## src/rtl/set_job_host_pkg.sv

```systemverilog
// Shared definitions for the SET job host: mode codes, job field layout, FSM encoding.
// No logic of its own.
// Imported by the host top and its job FIFO.
package set_job_host_pkg;

   localparam int CENTRAL_W   = 24;
   localparam int RADIUS_W    = 12;
   localparam int MODE_W      = 2;
   localparam int JOB_FIXED_W = CENTRAL_W + RADIUS_W + MODE_W;

   // SET resamples its inputs this many cycles after each valid pulse
   localparam int SET_VALID_TO_READ = 2;

   localparam logic [MODE_W-1:0] SET_MODE_A   = 2'd0;
   localparam logic [MODE_W-1:0] SET_MODE_AND = 2'd1;
   localparam logic [MODE_W-1:0] SET_MODE_XOR = 2'd2;
   localparam logic [MODE_W-1:0] SET_MODE_TWO = 2'd3;

   typedef enum logic [2:0] {
      ST_IDLE,
      ST_LAUNCH,
      ST_RUN,
      ST_RELOAD,
      ST_READ_MIRROR,
      ST_HALT
   } host_state_t;

   // idx 0 = circle A, 1 = B, 2 = C
   function automatic logic [3:0] central_x(input logic [CENTRAL_W-1:0] c, input int idx);
      return c[CENTRAL_W-1-8*idx -: 4];
   endfunction

   function automatic logic [3:0] central_y(input logic [CENTRAL_W-1:0] c, input int idx);
      return c[CENTRAL_W-5-8*idx -: 4];
   endfunction

   function automatic logic [3:0] radius_of(input logic [RADIUS_W-1:0] r, input int idx);
      return r[RADIUS_W-1-4*idx -: 4];
   endfunction

endpackage

```

## src/rtl/set_job_fifo.sv

```systemverilog
// Job descriptor FIFO, DEPTH entries of W bits, registered occupancy.
// Latency: pushed entry visible at pop_dat the cycle after the push.
// Backpressure: push ignored when full unless a pop happens in the same cycle.
module set_job_fifo #(
   parameter int DEPTH = 4,
   parameter int W     = 42
) (
   input  logic         clk,
   input  logic         rst,
   input  logic         push,
   input  logic [W-1:0] push_dat,
   input  logic         pop,
   output logic [W-1:0] pop_dat,
   output logic         full,
   output logic         empty
);

   localparam int AW = $clog2(DEPTH);
   localparam logic [AW:0] FULL_CNT = DEPTH[AW:0];

   logic [W-1:0]  mem [DEPTH];
   logic [AW-1:0] wr_ptr;
   logic [AW-1:0] rd_ptr;
   logic [AW:0]   count;
   logic          do_push;
   logic          do_pop;

   assign empty   = (count == '0);
   assign full    = (count == FULL_CNT);
   assign do_pop  = pop && !empty;
   assign do_push = push && (!full || do_pop);
   assign pop_dat = mem[rd_ptr];

   always_ff @(posedge clk) begin
      if (do_push) mem[wr_ptr] <= push_dat;
   end

   // DEPTH is a power of two, so the pointers wrap on their own
   always_ff @(posedge clk or negedge rst) begin
      if (!rst) begin
         wr_ptr <= '0;
         rd_ptr <= '0;
         count  <= '0;
      end else begin
         if (do_push) wr_ptr <= wr_ptr + 1'b1;
         if (do_pop)  rd_ptr <= rd_ptr + 1'b1;
         case ({do_push, do_pop})
            2'b10:   count <= count + 1'b1;
            2'b01:   count <= count - 1'b1;
            default: count <= count;
         endcase
      end
   end

endmodule

```

## src/rtl/set_job_host.sv

```systemverilog
// Feeds queued jobs to one SET engine and returns each real result, tagged, on a one-entry slot.
// Latency: job accepted in IDLE -> set_en two cycles later; result one cycle after set_valid.
// Backpressure: job_ready drops when the FIFO is full; a full result slot drops new results.
module set_job_host
   import set_job_host_pkg::*;
#(
   parameter int DEPTH   = 4,
   parameter int TAG_W   = 4,
   parameter int TIMEOUT = 1023
) (
   input  logic                 clk,
   input  logic                 rst,
   input  logic                 job_valid,
   output logic                 job_ready,
   input  logic [CENTRAL_W-1:0] job_central,
   input  logic [RADIUS_W-1:0]  job_radius,
   input  logic [MODE_W-1:0]    job_mode,
   input  logic [TAG_W-1:0]     job_tag,
   output logic                 set_rst,
   output logic                 set_en,
   output logic [CENTRAL_W-1:0] set_central,
   output logic [RADIUS_W-1:0]  set_radius,
   output logic [MODE_W-1:0]    set_mode,
   input  logic                 set_busy,
   input  logic                 set_valid,
   input  logic [7:0]           set_candidate,
   output logic                 res_valid,
   input  logic                 res_ready,
   output logic [7:0]           res_candidate,
   output logic [TAG_W-1:0]     res_tag,
   output logic                 err_timeout,
   output logic                 err_overflow
);

   localparam int JOB_W = JOB_FIXED_W + TAG_W;
   localparam int TMR_W = $clog2(TIMEOUT + 1) + 1;
   localparam logic [TMR_W-1:0] TMR_LIMIT = TMR_W'(TIMEOUT);

   host_state_t      state;
   host_state_t      state_nxt;
   logic [JOB_W-1:0] fifo_dout;
   logic             fifo_full;
   logic             fifo_empty;
   logic             fifo_push;
   logic             fifo_pop;
   logic [TAG_W-1:0] drive_tag;
   logic [TAG_W-1:0] inflight_tag;
   logic             inflight_live;
   logic             pend_live;
   logic [TMR_W-1:0] timer;
   logic [1:0]       rst_cnt;
   logic             rst_done;
   logic             launch_ok;
   logic             tv;
   logic             timed_out;
   logic             capture;
   logic             drain;

   assign set_rst   = (rst_cnt != 2'd0);
   assign job_ready = rst_done && !fifo_full;
   assign fifo_push = job_valid && job_ready;
   assign launch_ok = !fifo_empty && !set_rst && !set_busy;
   assign tv        = (state == ST_RUN) && set_valid;
   assign timed_out = (state == ST_RUN) && !set_valid && (timer >= TMR_LIMIT);
   assign capture   = tv && inflight_live;
   assign drain     = res_valid && res_ready;

   set_job_fifo #(.DEPTH(DEPTH), .W(JOB_W)) u_fifo (
      .clk      (clk),
      .rst      (rst),
      .push     (fifo_push),
      .push_dat ({job_central, job_radius, job_mode, job_tag}),
      .pop      (fifo_pop),
      .pop_dat  (fifo_dout),
      .full     (fifo_full),
      .empty    (fifo_empty)
   );

   always_ff @(posedge clk or negedge rst) begin
      if (!rst) state <= ST_IDLE;
      else      state <= state_nxt;
   end

   always_comb begin
      state_nxt = state;
      case (state)
         ST_IDLE:        if (launch_ok) state_nxt = ST_LAUNCH;
         ST_LAUNCH:      state_nxt = ST_RUN;
         ST_RUN: begin
            if (tv)             state_nxt = ST_RELOAD;
            else if (timed_out) state_nxt = ST_HALT;
         end
         ST_RELOAD:      state_nxt = ST_READ_MIRROR;
         ST_READ_MIRROR: state_nxt = ST_RUN;
         ST_HALT:        state_nxt = ST_IDLE;
         default:        state_nxt = ST_IDLE;
      endcase
   end

   // Drive regs only change on these two pops, so set_* is stable at every SET sample
   always_comb begin
      set_en   = 1'b0;
      fifo_pop = 1'b0;
      case (state)
         ST_IDLE:   fifo_pop = launch_ok;
         ST_LAUNCH: set_en   = 1'b1;
         ST_RUN:    fifo_pop = set_valid && !fifo_empty;
         default:   ;
      endcase
   end

   always_ff @(posedge clk or negedge rst) begin
      if (!rst) begin
         rst_cnt  <= 2'd2;
         rst_done <= 1'b0;
      end else begin
         rst_done <= 1'b1;
         if (timed_out)              rst_cnt <= 2'd2;
         else if (rst_cnt != 2'd0)   rst_cnt <= rst_cnt - 2'd1;
      end
   end

   always_ff @(posedge clk or negedge rst) begin
      if (!rst) begin
         set_central   <= '0;
         set_radius    <= '0;
         set_mode      <= '0;
         drive_tag     <= '0;
         inflight_tag  <= '0;
         inflight_live <= 1'b0;
         pend_live     <= 1'b0;
         timer         <= '0;
      end else begin
         if (fifo_pop) {set_central, set_radius, set_mode, drive_tag} <= fifo_dout;
         case (state)
            ST_LAUNCH: begin
               inflight_tag  <= drive_tag;
               inflight_live <= 1'b1;
               timer         <= '0;
            end
            ST_RUN: begin
               if (tv) pend_live <= !fifo_empty;
               else    timer     <= timer + 1'b1;
            end
            // A rerun with no fresh job is a phantom: its result must be dropped
            ST_READ_MIRROR: begin
               inflight_live <= pend_live;
               inflight_tag  <= drive_tag;
               timer         <= '0;
            end
            ST_HALT:   inflight_live <= 1'b0;
            default:   ;
         endcase
      end
   end

   always_ff @(posedge clk or negedge rst) begin
      if (!rst) begin
         res_valid     <= 1'b0;
         res_candidate <= '0;
         res_tag       <= '0;
         err_overflow  <= 1'b0;
         err_timeout   <= 1'b0;
      end else begin
         if (capture && (!res_valid || drain)) begin
            res_valid     <= 1'b1;
            res_candidate <= set_candidate;
            res_tag       <= inflight_tag;
         end else if (capture) begin
            err_overflow  <= 1'b1;
         end else if (drain) begin
            res_valid     <= 1'b0;
         end
         if (timed_out) err_timeout <= 1'b1;
      end
   end

endmodule

```

## config.mk

```make
export PLATFORM = asap7
export DESIGN_NAME = set_job_host
export DESIGN_NICKNAME = d
export VERILOG_FILES = /design/src/rtl/set_job_host_pkg.sv /design/src/rtl/set_job_fifo.sv /design/src/rtl/set_job_host.sv
export SDC_FILE = /design/constraint.sdc
export NUM_CORES = 1
export LEC_CHECK = 0
export BUFFER_PORTS_ARGS = -buffer_cell BUFx2_ASAP7_75t_R
export CORE_MARGIN = 1
export CORE_UTILIZATION = 38
export CORNER = WC
export DETAILED_ROUTE_END_ITERATION = 10
export PLACE_DENSITY_LB_ADDON = 0.1
export SETUP_SLACK_MARGIN = 40.0
export SYNTH_ARGS = -nofsm -noshare
export SYNTH_HDL_FRONTEND = slang
export SYNTH_HIERARCHICAL = 1
export SYNTH_MINIMUM_KEEP_SIZE = 0
export SYNTH_SLANG_ARGS = --single-unit
export TNS_END_PERCENT = 100
```

## constraint.sdc

```tcl
# times in ps, capacitances in fF
create_clock -name clk -period 960 [get_ports clk]
set_clock_uncertainty 20 [all_clocks]
set_input_delay 48 -clock clk [delete_from_list [all_inputs] [get_ports clk]]
set_output_delay 48 -clock clk [all_outputs]
set_load 2 [all_outputs]
```

Word level (Yosys, flattened, before mapping)
Memories as Yosys holds them, arrays and structs flattened. A register that Yosys moved wholly into a read port is not among the register bits.
Cells that the tools add are included.
{ "word_totals": {"reg_bits": 45, "latchBits": 0, "mem_bits_rw": 168, "mem_bits_ro": 0, "wordCells": 89, "memories": 1} }
{ "classes": {"n_addsub": 6, "n_mul": 0, "div_mod_pow": 0, "n_lt_le_gt_ge": 1, "eq_ne": 12, "shifts": 0, "n_mux": 17, "bitwise_logic": 1, "reduce_logical": 36} }
{ "mem_list": {"columns": ["name", "depth", "width", "rd", "rd_clocked_by_memory_dff", "write_ports", "line", "text"], "rows": [
  ["u_fifo.mem", 4, 42, 1, 1, 1, "set_job_fifo.sv:21", "logic [W-1:0] mem [DEPTH];"]
]} }
{ "ops": {"columns": ["operator", "count"], "rows": [
  ["11-bit case mux with 2 select lines", 1],
  ["1-bit logical AND", 13],
  ["3-bit case mux with 4 select lines", 1],
  ["11-bit by 1-bit adder with 11-bit output (second input constant)", 1],
  ["11-bit by 10-bit >= comparator with 1-bit output (second input constant)", 1],
  ["11-bit 2-to-1 mux", 1],
  ["2-bit AND reduction", 5],
  ["2-bit nonzero test", 5],
  ["3-bit == test (second input constant)", 3],
  ["3-bit 2-to-1 mux", 3],
  ["1-bit zero test", 7],
  ["3-bit by 2-bit == test with 1-bit output (second input constant)", 2],
  ["3-bit zero test", 2],
  ["1-bit 2-to-1 mux", 6],
  ["3-bit case mux with 2 select lines", 1],
  ["2-bit by 1-bit adder with 2-bit output (second input constant)", 2],
  ["2-bit 2-to-1 mux", 2],
  ["2-bit != test (second input constant)", 2],
  ["3-bit by 1-bit adder with 3-bit output (second input constant)", 1],
  ["3-bit by 1-bit == test with 1-bit output (second input constant)", 1],
  ["3-bit != test (second input constant)", 1],
  ["1-bit case mux with 3 select lines", 1],
  ["3-bit nonzero test", 1],
  ["3-bit by 1-bit subtractor with 3-bit output (second input constant)", 1],
  ["8 further kinds", 9]
]} }

Depth between registers and ports, before layout
Gate-level depths: netlist of the first run.
{ "depth": {"word_depth": 10, "ltp_mapped": 14, "depth_no_buf": 8} }

By module
The synthesis of the first run kept the hierarchy.
{ "by_module_without_submodules": {"columns": ["module", "n_inst", "cells_each", "area_each_um2", "seq_area_each_um2"], "rows": [
  ["set_job_fifo", 1, 919, 116.480, 51.642],
  ["set_job_host", 1, 362, 52.998, 30.326]
]} }

Least setup slack after synthesis of the first run
Ideal clock, no wire load.
{ "synth_timing": {"path_kind": "flip-flop to flip-flop", "from": "register u_fifo.count[0]", "to": "memory u_fifo.mem[1][31]", "setup_time_ps": 28.1, "arrival_time_ps": 634.7, "slack_ps": 277.2, "path_stages_with_launch": 14, "path_buffers": 5, "synth_period_minus_slack_ps": 682.8, "cell_sequence": "DFFASRHQNx1 -> AND3x1 -> BUFx2 -> OR4x1 -> AO21x1 -> INVx1 -> BUFx2 -> BUFx2 -> OR2x2 -> OA211x2 -> BUFx6f -> AND2x4 -> BUFx4f -> AO21x2"} }
{ "synth_between": {"elab_chain_cells": 10} }
{ "synth_lines": {"columns": ["item", "line", "text"], "rows": [
  ["start: declaration", "set_job_fifo.sv:24", "logic [AW:0] count;"],
  ["start signal: assignment", "set_job_fifo.sv:48", "2'b10: count <= count + 1'b1;"],
  ["start signal: assignment", "set_job_fifo.sv:49", "2'b01: count <= count - 1'b1;"],
  ["start signal: assignment", "set_job_fifo.sv:50", "default: count <= count;"],
  ["3-bit zero test *", "set_job_fifo.sv:28", "assign empty = (count == '0);"],
  ["net fifo_empty", "set_job_host.sv:43", "logic fifo_empty;"],
  ["1-bit zero test *", "set_job_host.sv:62, set_job_host.sv:107", null],
  ["1-bit logical AND (2 in series)", "set_job_host.sv:62", "assign launch_ok = !fifo_empty && !set_rst && !set_busy;"],
  ["1-bit case mux with 2 select lines *", "set_job_host.sv:104", "case (state)"],
  ["net fifo_pop", "set_job_host.sv:45", "logic fifo_pop;"],
  ["1-bit logical AND *", "set_job_fifo.sv:30", "assign do_pop = pop && !empty;"],
  ["1-bit logical OR *", "set_job_fifo.sv:31", "assign do_push = push && (!full || do_pop);"],
  ["1-bit logical AND *", "set_job_fifo.sv:31", null],
  ["1-bit 2-to-1 mux *", "set_job_fifo.sv:35", "if (do_push) mem[wr_ptr] <= push_dat;"],
  ["1-bit 2-to-1 mux (not written as such) *", "set_job_fifo.sv:35", null],
  ["end: declaration", "set_job_fifo.sv:21", null]
]} }
Mark *: on every way through the listed nets, which the timed path passes. The rest lies on a longest branch.

Worst setup path after layout of the first run
{ "layout_timing": {"from": "register u_fifo.count[1]", "to": "memory u_fifo.mem[0][26]"} }
{ "layout_between": {"elab_chain_cells": 10} }
{ "layout_lines": {"columns": ["item", "line"], "rows": [
  ["3-bit zero test *", "set_job_fifo.sv:28"],
  ["net fifo_empty", "set_job_host.sv:43"],
  ["1-bit zero test *", "set_job_fifo.sv:30, set_job_host.sv:62, set_job_host.sv:107"],
  ["1-bit logical AND (2 in series)", "set_job_host.sv:62"],
  ["1-bit case mux with 2 select lines", "set_job_host.sv:104"],
  ["1-bit logical AND *", "set_job_fifo.sv:30"],
  ["1-bit logical OR *", "set_job_fifo.sv:31"],
  ["1-bit logical AND *", "set_job_fifo.sv:31"],
  ["1-bit 2-to-1 mux *", "set_job_fifo.sv:35"],
  ["1-bit 2-to-1 mux (not written as such) *", "set_job_fifo.sv:35"]
]} }
Marked as above.

==> flow_metrics.tcl, run 1 <==
set metrics [dict create \
    status "completed" \
    cp_num_buf_inv 3 \
    die_area_um2 534 \
    required_ps 1072 \
    viasPerCell 6.26 \
    synth_top_cells_by_area "DFFHQNx1 29%, DFFASRHQNx1 19%, AO21x1 14%" \
    post_drt_wl_per_cell_um 1.83 \
    slowest_stage "DFFASRHQNx1" \
    start_util_pct 38.7 \
    finalNetCount 1750 \
    rsz0062_at_grt "false" \
    min_period_ps 793 \
    netlist-cell-type-count 32 \
    multi_input_area_um2 72.6 \
    area_delta_synth_final_pct 22.1 \
    crit_type "reg2reg" \
    r2r_start "u_fifo/count[1]$_DFFE_PN0P_" \
    seq_area_um2 82.0 \
    critPathTopFamily "compound AO/OA/AOI/OAI gates" \
    leakagePower_nw 2130 \
    yosysTopAreaCell "DFFHQNx1" \
    hold_viol 0 \
    tightest_slew_ps 255 \
    root_buffer "BUFx4" \
    clock_latency_ps 142 \
    route.m3.wl_mm 1.60 \
    routed_wl_mm 3.44 \
    final_area_um2 207 \
    setup_violations 0 \
    setup_tns_ps 0 \
    post-cts-setup-buffer-count 0 \
    hpwl_mm 2.07 \
    hp-start "job_central[20]" \
    yosysSeqAreaShare_pct 48.4 \
    cp-startpoint "u_fifo/count[1]$_DFFE_PN0P_" \
    drt_iter0_drc 189 \
    cts_tree "done" \
    cts_max_level 2 \
    clock_path_buffers 3 \
    synthCells 1281 \
    drc_errors 0 \
    synth_top_cell_area_share_pct 28.9 \
    die-height_um 23.1 \
    min_to "u_fifo/mem[3][38]$_DFFE_PP_" \
    slew_headroom_pct 20.3 \
    ctsHoldBuffers 230 \
    n_antenna_cell 0 \
    die_w_um 23.1 \
    num-fill-cells 2356 \
    final_util_pct 47.3 \
    report.final.slew_viol_count 0 \
    wl_m4_um 207 \
    cts.clk_slew.worst_paths_ps 21 \
    wl_m2_mm 1.52 \
    drive_gt1_share_pct 36.2 \
    cts_buffers 35 \
    power_density_nw_per_um2 6590 \
    max_stage_delay_ps 143 \
    gp_congestion 0.531 \
    grt_max_degree 62 \
    rr_worst_depth 10 \
    max-cap-violations 0 \
    min_path_type "in2reg" \
    grt_pass1_vias 11000 \
    rows 77 \
    rrSetupSlack_ps 167 \
    period_share_pct 82.6 \
    ys_seq_elements 255 \
    num_vias 11700 \
    cp_max_fo 34 \
    hold_depth 5 \
    path_cells "AND3x1 -> OR4x1 -> AO21x2 -> INVx3 -> OR2x2 -> OA211x2 -> BUFx5 -> NOR2x1 -> AO21x1 -> BUFx2" \
    ios 112 \
    fmax_mhz 1260 \
    ir_drop_uv 2090 \
    cts_num_sinks 255 \
    grt_pass1_wl_mm 5.45 \
    avgSynthCellArea_um2 0.132 \
    reg2reg_to "u_fifo/mem[0][26]$_DFFE_PP_" \
    synth_area_um2 169 \
    critPathLaunchType "register" \
    overflow 0 \
    postRouteAntennaNets 0 \
    coreArea_um2 438 \
    drtPass1Iterations 4 \
    ys_warn_count 33 \
    numPortBuffers 111 \
    track_usage_pct 7.79 \
    worst_ep_arrival_time_ps 906 \
    worstSetupEndpointType "register" \
    dpl_cell_area_um2 180 \
]
==> cells in the final DEF (no fill, tap or decap), types with 6 or more instances in the layout <==
master       count
AND2x2          41
AND3x1           9
AO21x1         263
AO21x2          40
AOI21x1         43
BUFx2          389
BUFx4            7
BUFx4f           6
BUFx5            8
BUFx8           34
DFFASRHQNx1     87
DFFHQNx1       168
INVx1          158
NAND2x1         69
NOR2x1         175
OA211x2         52
OA21x2          26
OAI21x1         12
OR2x2            6
OR3x1           13
TIEHIx1         88
==> sequential cells by signal (all words and copies together), names as in the netlist <==
| name | flops |
|---|---|
| drive_tag | 4 |
| u_fifo/count | 3 |
| inflight_tag | 4 |
| set_radius | 12 |
| inflight_live | 1 |
| set_central | 24 |
| timer | 11 |
| rst_cnt | 2 |
| u_fifo/wr_ptr | 2 |
| res_tag | 4 |
| pend_live | 1 |
| err_timeout | 1 |
| set_mode | 2 |
| err_overflow | 1 |
| res_candidate | 8 |
| rst_done | 1 |
| u_fifo/mem | 168 |
| state | 3 |
| u_fifo/rd_ptr | 2 |
| res_valid | 1 |
==> cell type report <==
cell class / instances / share of cell area, %
flip-flops and latches: 255 / 39.6
multi-input cells: 770 / 35.1
repair buffers: 385 / 13.8
clock buffers: 61 / 4.05
inverters: 159 / 3.38
well taps: 154 / 2.17
tie cells: 88 / 1.86
clock inverters: 1 / 0.0211
==> report_power, final <==
part           switching (W)  internal, W
registers          0.0000890     0.000455
logic               0.000271     0.000334
clock network      0.0000884     0.000123
total               0.000449     0.000912
==> worst reg2reg max path: stages, from the launching register on <==
cell         delay (ps)
DFFASRHQNx1         143
AND3x1               64
OR4x1                63
AO21x2               66
INVx3                50
OR2x2                54
OA211x2             110
BUFx5               107
NOR2x1               44
AO21x1               36
BUFx2                29
==> routing by layer <==
layer | up-vias | track usage (%) | share of wire (%)
M7 | - | 0 | 0
M6 | 0 | 0 | 0
M5 | 0 | 2.11 | 3.1
M4 | 110 | 2.06 | 6.0
M3 | 365 | 15.2 | 47
M2 | 6370 | 18.8 | 44
M1 | 4886 | - | -
==> logic make-up (layout without fill, tap and decap cells) <==
kind of cell           after synthesis  in the layout  share of synthesized area (%)
AO/OA/AOI/OAI                      440            440                           25.3
AND/OR/NAND/NOR                    325            325                           17.0
XOR/XNOR                             5              5                          0.473
other                                2             88                         0.0516
buffers and inverters              254            606                           8.77
flip-flops                         255            255                           48.4
==> Yosys cell counts (all sizes together) <==
cell	count
AO21	303
NOR2	175
DFFHQN	168
INV	159
BUF	95
DFFASRHQN	87
NAND2	70
OA211	52
AOI21	43
AND2	42
OA21	26
OR3	13
OAI21	12
AND3	10
OR2	6
OR4	4
XNOR2	4
AOI211	2
NOR3	2
OR5	2
TIEHI	2
AND4	1
AO31	1
AO32	1
XOR2	1
==> through the flow <==
step	setup WS [ps]	power, W	hold slack [ps]	instances
detailed placement	200	0.00112	63.6	1556
global route	133	0.00142	0.112	1873
global placement	206	0.00112	63.2	1556
floorplan	277	0.00105	-14.8	1367
CTS	167	0.00137	0.0108	1848
finish	167	0.00136	10.0	1873
==> worst max path at each step <==
| stage | end | cells after the start |
|---|---|---|
| after floorplan | u_fifo/mem[1][31]$_DFFE_PP_ | 13 |
| after global placement | u_fifo/wr_ptr[1]$_DFFE_PN0P_ | 8 |
| after detailed placement | u_fifo/wr_ptr[1]$_DFFE_PN0P_ | 8 |
| after CTS | u_fifo/mem[2][40]$_DFFE_PP_ | 10 |
| after global routing | u_fifo/mem[2][35]$_DFFE_PP_ | 10 |
| final | u_fifo/mem[0][26]$_DFFE_PP_ | 10 |
Note: power is estimated with default switching activity, not from simulation.
==> run 2, diff against run 1 <==
clock period = 740 ps   (was 960 ps; I/O delays follow)
==> run 2 against run 1 <==
- cell area grew 0.70%
- global-route usage is 0.19 points higher
- non-clock buffer count increased by 14
- cell count grew 0.85%
- setup slack got worse by 77 ps
- largest power group unchanged
==> flow_metrics.tcl, run 2 (same netlist as run 1, synthesis figures left out) <==
set metrics [dict create \
    routed_wl_mm 3.48 \
    drtPass1Iterations 3 \
    finalNetCount 1765 \
    clock_path_buffers 3 \
    path_cells "AND3x1 -> OR4x1 -> AO21x2 -> INVx3 -> OR2x2 -> OA211x2 -> BUFx5 -> NOR2x1 -> AO21x1 -> BUFx2" \
    root_buffer "BUFx4" \
    die_w_um 23.1 \
    max-cap-violations 0 \
    drc_errors 0 \
    setup_violations 0 \
    worstSetupEndpointType "register" \
    track_usage_pct 7.98 \
    post_drt_wl_per_cell_um 1.84 \
    n_antenna_cell 0 \
    num-fill-cells 2398 \
    drive_gt1_share_pct 36.8 \
    gp_congestion 0.524 \
    grt_pass1_vias 11100 \
    setup_tns_ps 0 \
    ir_drop_uv 3290 \
    overflow 0 \
    num_vias 11800 \
    cts_buffers 36 \
    clock_latency_ps 142 \
    required_ps 853 \
    cts_tree "done" \
    holdWs_ps 15.0 \
    grt_max_degree 65 \
    fmax_mhz 1540 \
    die-height_um 23.1 \
    period_share_pct 87.9 \
    cts_num_sinks 255 \
    cp_max_fo 64 \
    final_cell_mix "401 x BUFx2, 263 x AO21x1, 175 x NOR2x1" \
    slew_headroom_pct 30.3 \
    hpwl_mm 2.02 \
    leakagePower_nw 2150 \
    rr_worst_depth 10 \
    tightest_slew_ps 223 \
    cp_num_buf_inv 3 \
    largest_reg_flops 168 \
    crit_type "reg2reg" \
    post-cts-setup-buffer-count 0 \
    cts.clk_slew.worst_paths_ps 23 \
    cts_max_level 2 \
    die_area_um2 534 \
    largestRegisters "u_fifo/mem x168, set_central x24, set_radius x12" \
    min_path_type "in2reg" \
    status "completed" \
    slowest_stage "DFFASRHQNx1" \
    hold_viol 0 \
    rows 77 \
    drt_iter0_drc 174 \
    crit_cells 10 \
    max_stage_delay_ps 126 \
    area_delta_synth_final_pct 22.9 \
    viasPerCell 6.23 \
    critPathTopFamily "simple AND/OR/NAND/NOR gates" \
    grt_pass1_wl_mm 5.56 \
    worst_ep_arrival_time_ps 763 \
    coreArea_um2 438 \
    rsz0062_at_grt "false" \
    hold_depth 6 \
    numPortBuffers 111 \
    postRouteAntennaNets 0 \
    max_flop_register "u_fifo/mem" \
    critPathLaunchType "register" \
    ios 112 \
    start_util_pct 38.7 \
    min_period_ps 651 \
    final_common_cell "BUFx2" \
    report.final.slew_viol_count 0 \
    power_density_nw_per_um2 8560 \
    ctsHoldBuffers 262 \
]
run 2: cell count changes in the layout (fill, tap and decap cells not counted), sizes merged:
cell  change
BUF      +15
INV       +1
run 2: final timing paths:
path                                                  start                      endpoint  slack, ps
min in group asynchronous                               rst         pend_live$_DFFE_PN0P_         28
worst min-delay path                       set_candidate[7]  res_candidate[7]$_DFFE_PN0P_         15
max in group asynchronous                               rst        rst_cnt[1]$_DFFE_PN1P_        596
worst max-delay path            u_fifo/count[0]$_DFFE_PN0P_   u_fifo/mem[0][14]$_DFFE_PP_         89
worst max register to register  u_fifo/count[0]$_DFFE_PN0P_   u_fifo/mem[0][14]$_DFFE_PP_         89
worst min register to register      err_timeout$_DFFE_PN0P_       err_timeout$_DFFE_PN0P_         62
run 2: power by group:
part / total [W] / switching [W] / internal, W / leakage, nW
Combinational: 0.000798 / 0.000361 / 0.000436 / 1270
Sequential: 0.000699 / 0.000108 / 0.000590 / 720
Clock: 0.000288 / 0.000117 / 0.000171 / 160
Total: 0.00178 / 0.000586 / 0.00120 / 2150
run 2: area by class of cell:
class	instances	area [µm²]	share of cell area, %
Sequential cell	255	82.0	39.3
Multi-Input combinational cell	770	72.6	34.8
Timing Repair Buffer	399	29.6	14.2
Clock buffer	62	8.76	4.21
Inverter	159	7.00	3.36
Tap cell	154	4.49	2.16
Tie cell	88	3.85	1.85
Clock inverter	2	0.146	0.0700
run 2: per-layer routing:
metal | routed length [µm] | part of all wire (%) | track usage (%) | up-vias
M3 | 1610 | 46 | 15.6 | 345
M7 | 0 | 0 | 0 | -
M2 | 1570 | 45 | 19.3 | 6408
M1 | - | - | - | 4917
M6 | 0 | 0 | 0 | 0
M5 | 98 | 2.8 | 1.83 | 0
M4 | 206 | 5.9 | 2.35 | 98
run 2: through the flow:
| step | utilization, % | cell area (µm²) | total power [W] | setup slack [ps] | std cells |
|---|---|---|---|---|---|
| global placement | 41.1 | 180 | 0.00145 | 117 | 1560 |
| detailed placement | 41.1 | 180 | 0.00146 | 113 | 1560 |
| finish | 47.6 | 208 | 0.00178 | 89.4 | 1889 |
| CTS | 47.5 | 208 | 0.00180 | 95.2 | 1886 |
| floorplan | - | 173 | 0.00136 | 57.2 | 1367 |
| global route | 47.6 | 208 | 0.00186 | 64.3 | 1889 |
run 2: worst reg2reg max path, delay by kind of cell, from the launching register on:
kind	cells	stage delay (ps)
AOI/OAI and AO/OA	3	130
buffers and inverters	3	143
DFF	1	126
and+or+nand+nor	4	223
==> run 3, diff against run 2 <==
CORE_UTILIZATION = 25   (was 38)
==> run 3 against run 2 <==
- setup slack worse by 23 ps
- largest cell class unchanged
- global-route usage down 2.1 points
- cell area down 0.82%
==> flow_metrics.tcl, run 3 (same netlist as run 1, synthesis figures left out) <==
set metrics [dict create \
    path_cells "AND3x1 -> OR4x1 -> AO21x2 -> INVx3 -> OR2x2 -> OA211x2 -> BUFx6f -> NOR2x1 -> AO21x1 -> BUFx2" \
    combPwrFrac_pct 45.0 \
    hpwl_mm 2.35 \
    seq_area_um2 82.0 \
    cts_num_sinks 255 \
    report.final.slew_viol_count 0 \
    swShare_pct 33.6 \
    status "completed" \
    min_period_ps 673 \
    finalNetCount 1698 \
    drt_iter0_drc 201 \
    internal-power_w 0.00118 \
    final_util_pct 30.7 \
    largest_reg_flops 168 \
    seqPwrFrac_pct 39.1 \
    routed_wl_mm 3.84 \
    slew_headroom_pct 28.7 \
    dpl_cell_area_um2 183 \
    max_flop_register "u_fifo/mem" \
    post_drt_wl_per_cell_um 2.03 \
    die_w_um 28.0 \
    clock_path_buffers 3 \
    overflow 0 \
    rows 96 \
    setup_violations 0 \
    critPathTopFamily "simple AND/OR/NAND/NOR gates" \
    leakagePower_nw 2120 \
    die_area_um2 786 \
    clock_latency_ps 125 \
    grt_max_degree 85 \
    slowest_stage "BUFx6f" \
    hold_viol 0 \
    fmax_mhz 1490 \
    start_util_pct 25.2 \
    track_usage_pct 5.87 \
    n_antenna_cell 0 \
    pwr-share-clk_pct 15.9 \
    postRouteAntennaNets 0 \
    worstSetupEndpointType "register" \
    num-fill-cells 3308 \
    switchingPower_w 0.000598 \
    num_vias 11600 \
    dp.cells 1648 \
    numPortBuffers 111 \
    max-cap-violations 0 \
    drive_gt1_share_pct 33.7 \
    critPathLaunchType "register" \
    root_buffer "BUFx8" \
    ir_drop_uv 2270 \
    period_share_pct 91.0 \
    rsz0062_at_grt "false" \
    final_cell_mix "334 x BUFx2, 263 x AO21x1, 175 x NOR2x1" \
    coreArea_um2 673 \
    cp_num_buf_inv 3 \
    ios 112 \
    max_stage_delay_ps 102 \
    power_density_nw_per_um2 8620 \
    area_delta_synth_final_pct 21.9 \
    die-height_um 28.0 \
    grt_pass1_wl_mm 6.00 \
    cts.clk_slew.worst_paths_ps 22 \
    cts_max_level 1 \
    required_ps 833 \
    largestRegisters "u_fifo/mem x168, set_central x24, set_radius x12" \
    min_path_type "in2reg" \
    crit_type "reg2reg" \
    instances_no_fill 1895 \
    drtPass1Iterations 3 \
    final_common_cell "BUFx2" \
    cp_max_fo 84 \
    cts_buffers 18 \
    drc_errors 0 \
    final_area_um2 207 \
    gp_congestion 0.521 \
    worst_ep_arrival_time_ps 766 \
    setup_tns_ps 0 \
    cts_tree "done" \
    multi_input_area_um2 72.6 \
    viasPerCell 6.11 \
    grt_pass1_vias 11000 \
    tightest_slew_ps 228 \
    holdWs_ps 4.85 \
]
==> run 3: changes by cell type in the layout (fill, tap and decap cells not counted) <==
cell	before	now
BUFx2	401	334
BUFx5	6	4
BUFx6f	0	6
BUFx16f	0	16
BUFx4	9	1
BUFx8	35	3
CKINVDCx6p67	0	1
BUFx10	1	3
CKINVDCx5p33	0	1
INVx5	0	2
==> run 3: area by class of cell <==
cell class / instances / share of cell area (%)
well taps: 241 / 3.40
inverters: 159 / 3.39
tie cells: 88 / 1.86
clock buffers: 26 / 3.37
multi-input cells: 770 / 35.1
clock inverters: 6 / 0.487
repair buffers: 350 / 12.7
flip-flops and latches: 255 / 39.7
==> run 3: worst paths after layout <==
path                                        startpoint                           to  slack, ps  cells after the start
max                        u_fifo/count[0]$_DFFE_PN0P_  u_fifo/mem[0][28]$_DFFE_PP_         67                     10
min                                          set_valid        timer[10]$_DFFE_PN0P_          5                      5
max reg2reg                u_fifo/count[0]$_DFFE_PN0P_  u_fifo/mem[0][28]$_DFFE_PP_         67                     10
min reg2reg                    err_timeout$_DFFE_PN0P_      err_timeout$_DFFE_PN0P_         62                      1
max in group asynchronous                          rst       rst_cnt[1]$_DFFE_PN1P_        609                      6
min in group asynchronous                          rst        timer[10]$_DFFE_PN0P_         15                      5
==> run 3: per-layer routing <==
layer / GRT usage (%) / up-vias / wire (µm)
M3: 11.5 / 322 / 1770
M6: 0 / 0 / 0
M7: 0 / - / 0
M4: 1.11 / 86 / 164
M2: 14.9 / 6394 / 1800
M1: - / 4769 / -
M5: 1.11 / 0 / 97
==> run 3: timing repair <==
item | CTS | global route
endpoints found under the setup margin | 0 | 9
setup buffers | 0 | 2
hold buffers | 213 | 0
hold endpoints to repair | 223 | 0
==> run 3: tightest hold or removal path, cell delays in order <==
cell	delay, ps
BUFx2	19
BUFx2	29
OR3x1	42
OAI21x1	19
AND3x1	25
==> run 3: power groups by stage <==
stage	Combinational (W)	Clock (W)	Sequential [W]
2_1_floorplan	0.000663	0	0.000696
6_report	0.000802	0.000282	0.000696
5_1_grt	0.000859	0.000300	0.000707
4_1_cts	0.000814	0.000290	0.000698
3_3_place_gp	0.000760	0	0.000707
3_5_place_dp	0.000763	0	0.000707
==> run 3: metrics by stage <==
| step | setup slack [ps] | power, W |
|---|---|---|
| floorplan | 57.2 | 0.00136 |
| global placement | 70.5 | 0.00147 |
| detailed placement | 68.5 | 0.00147 |
| CTS | 55.6 | 0.00180 |
| global route | 43.5 | 0.00187 |
| finish | 66.9 | 0.00178 |
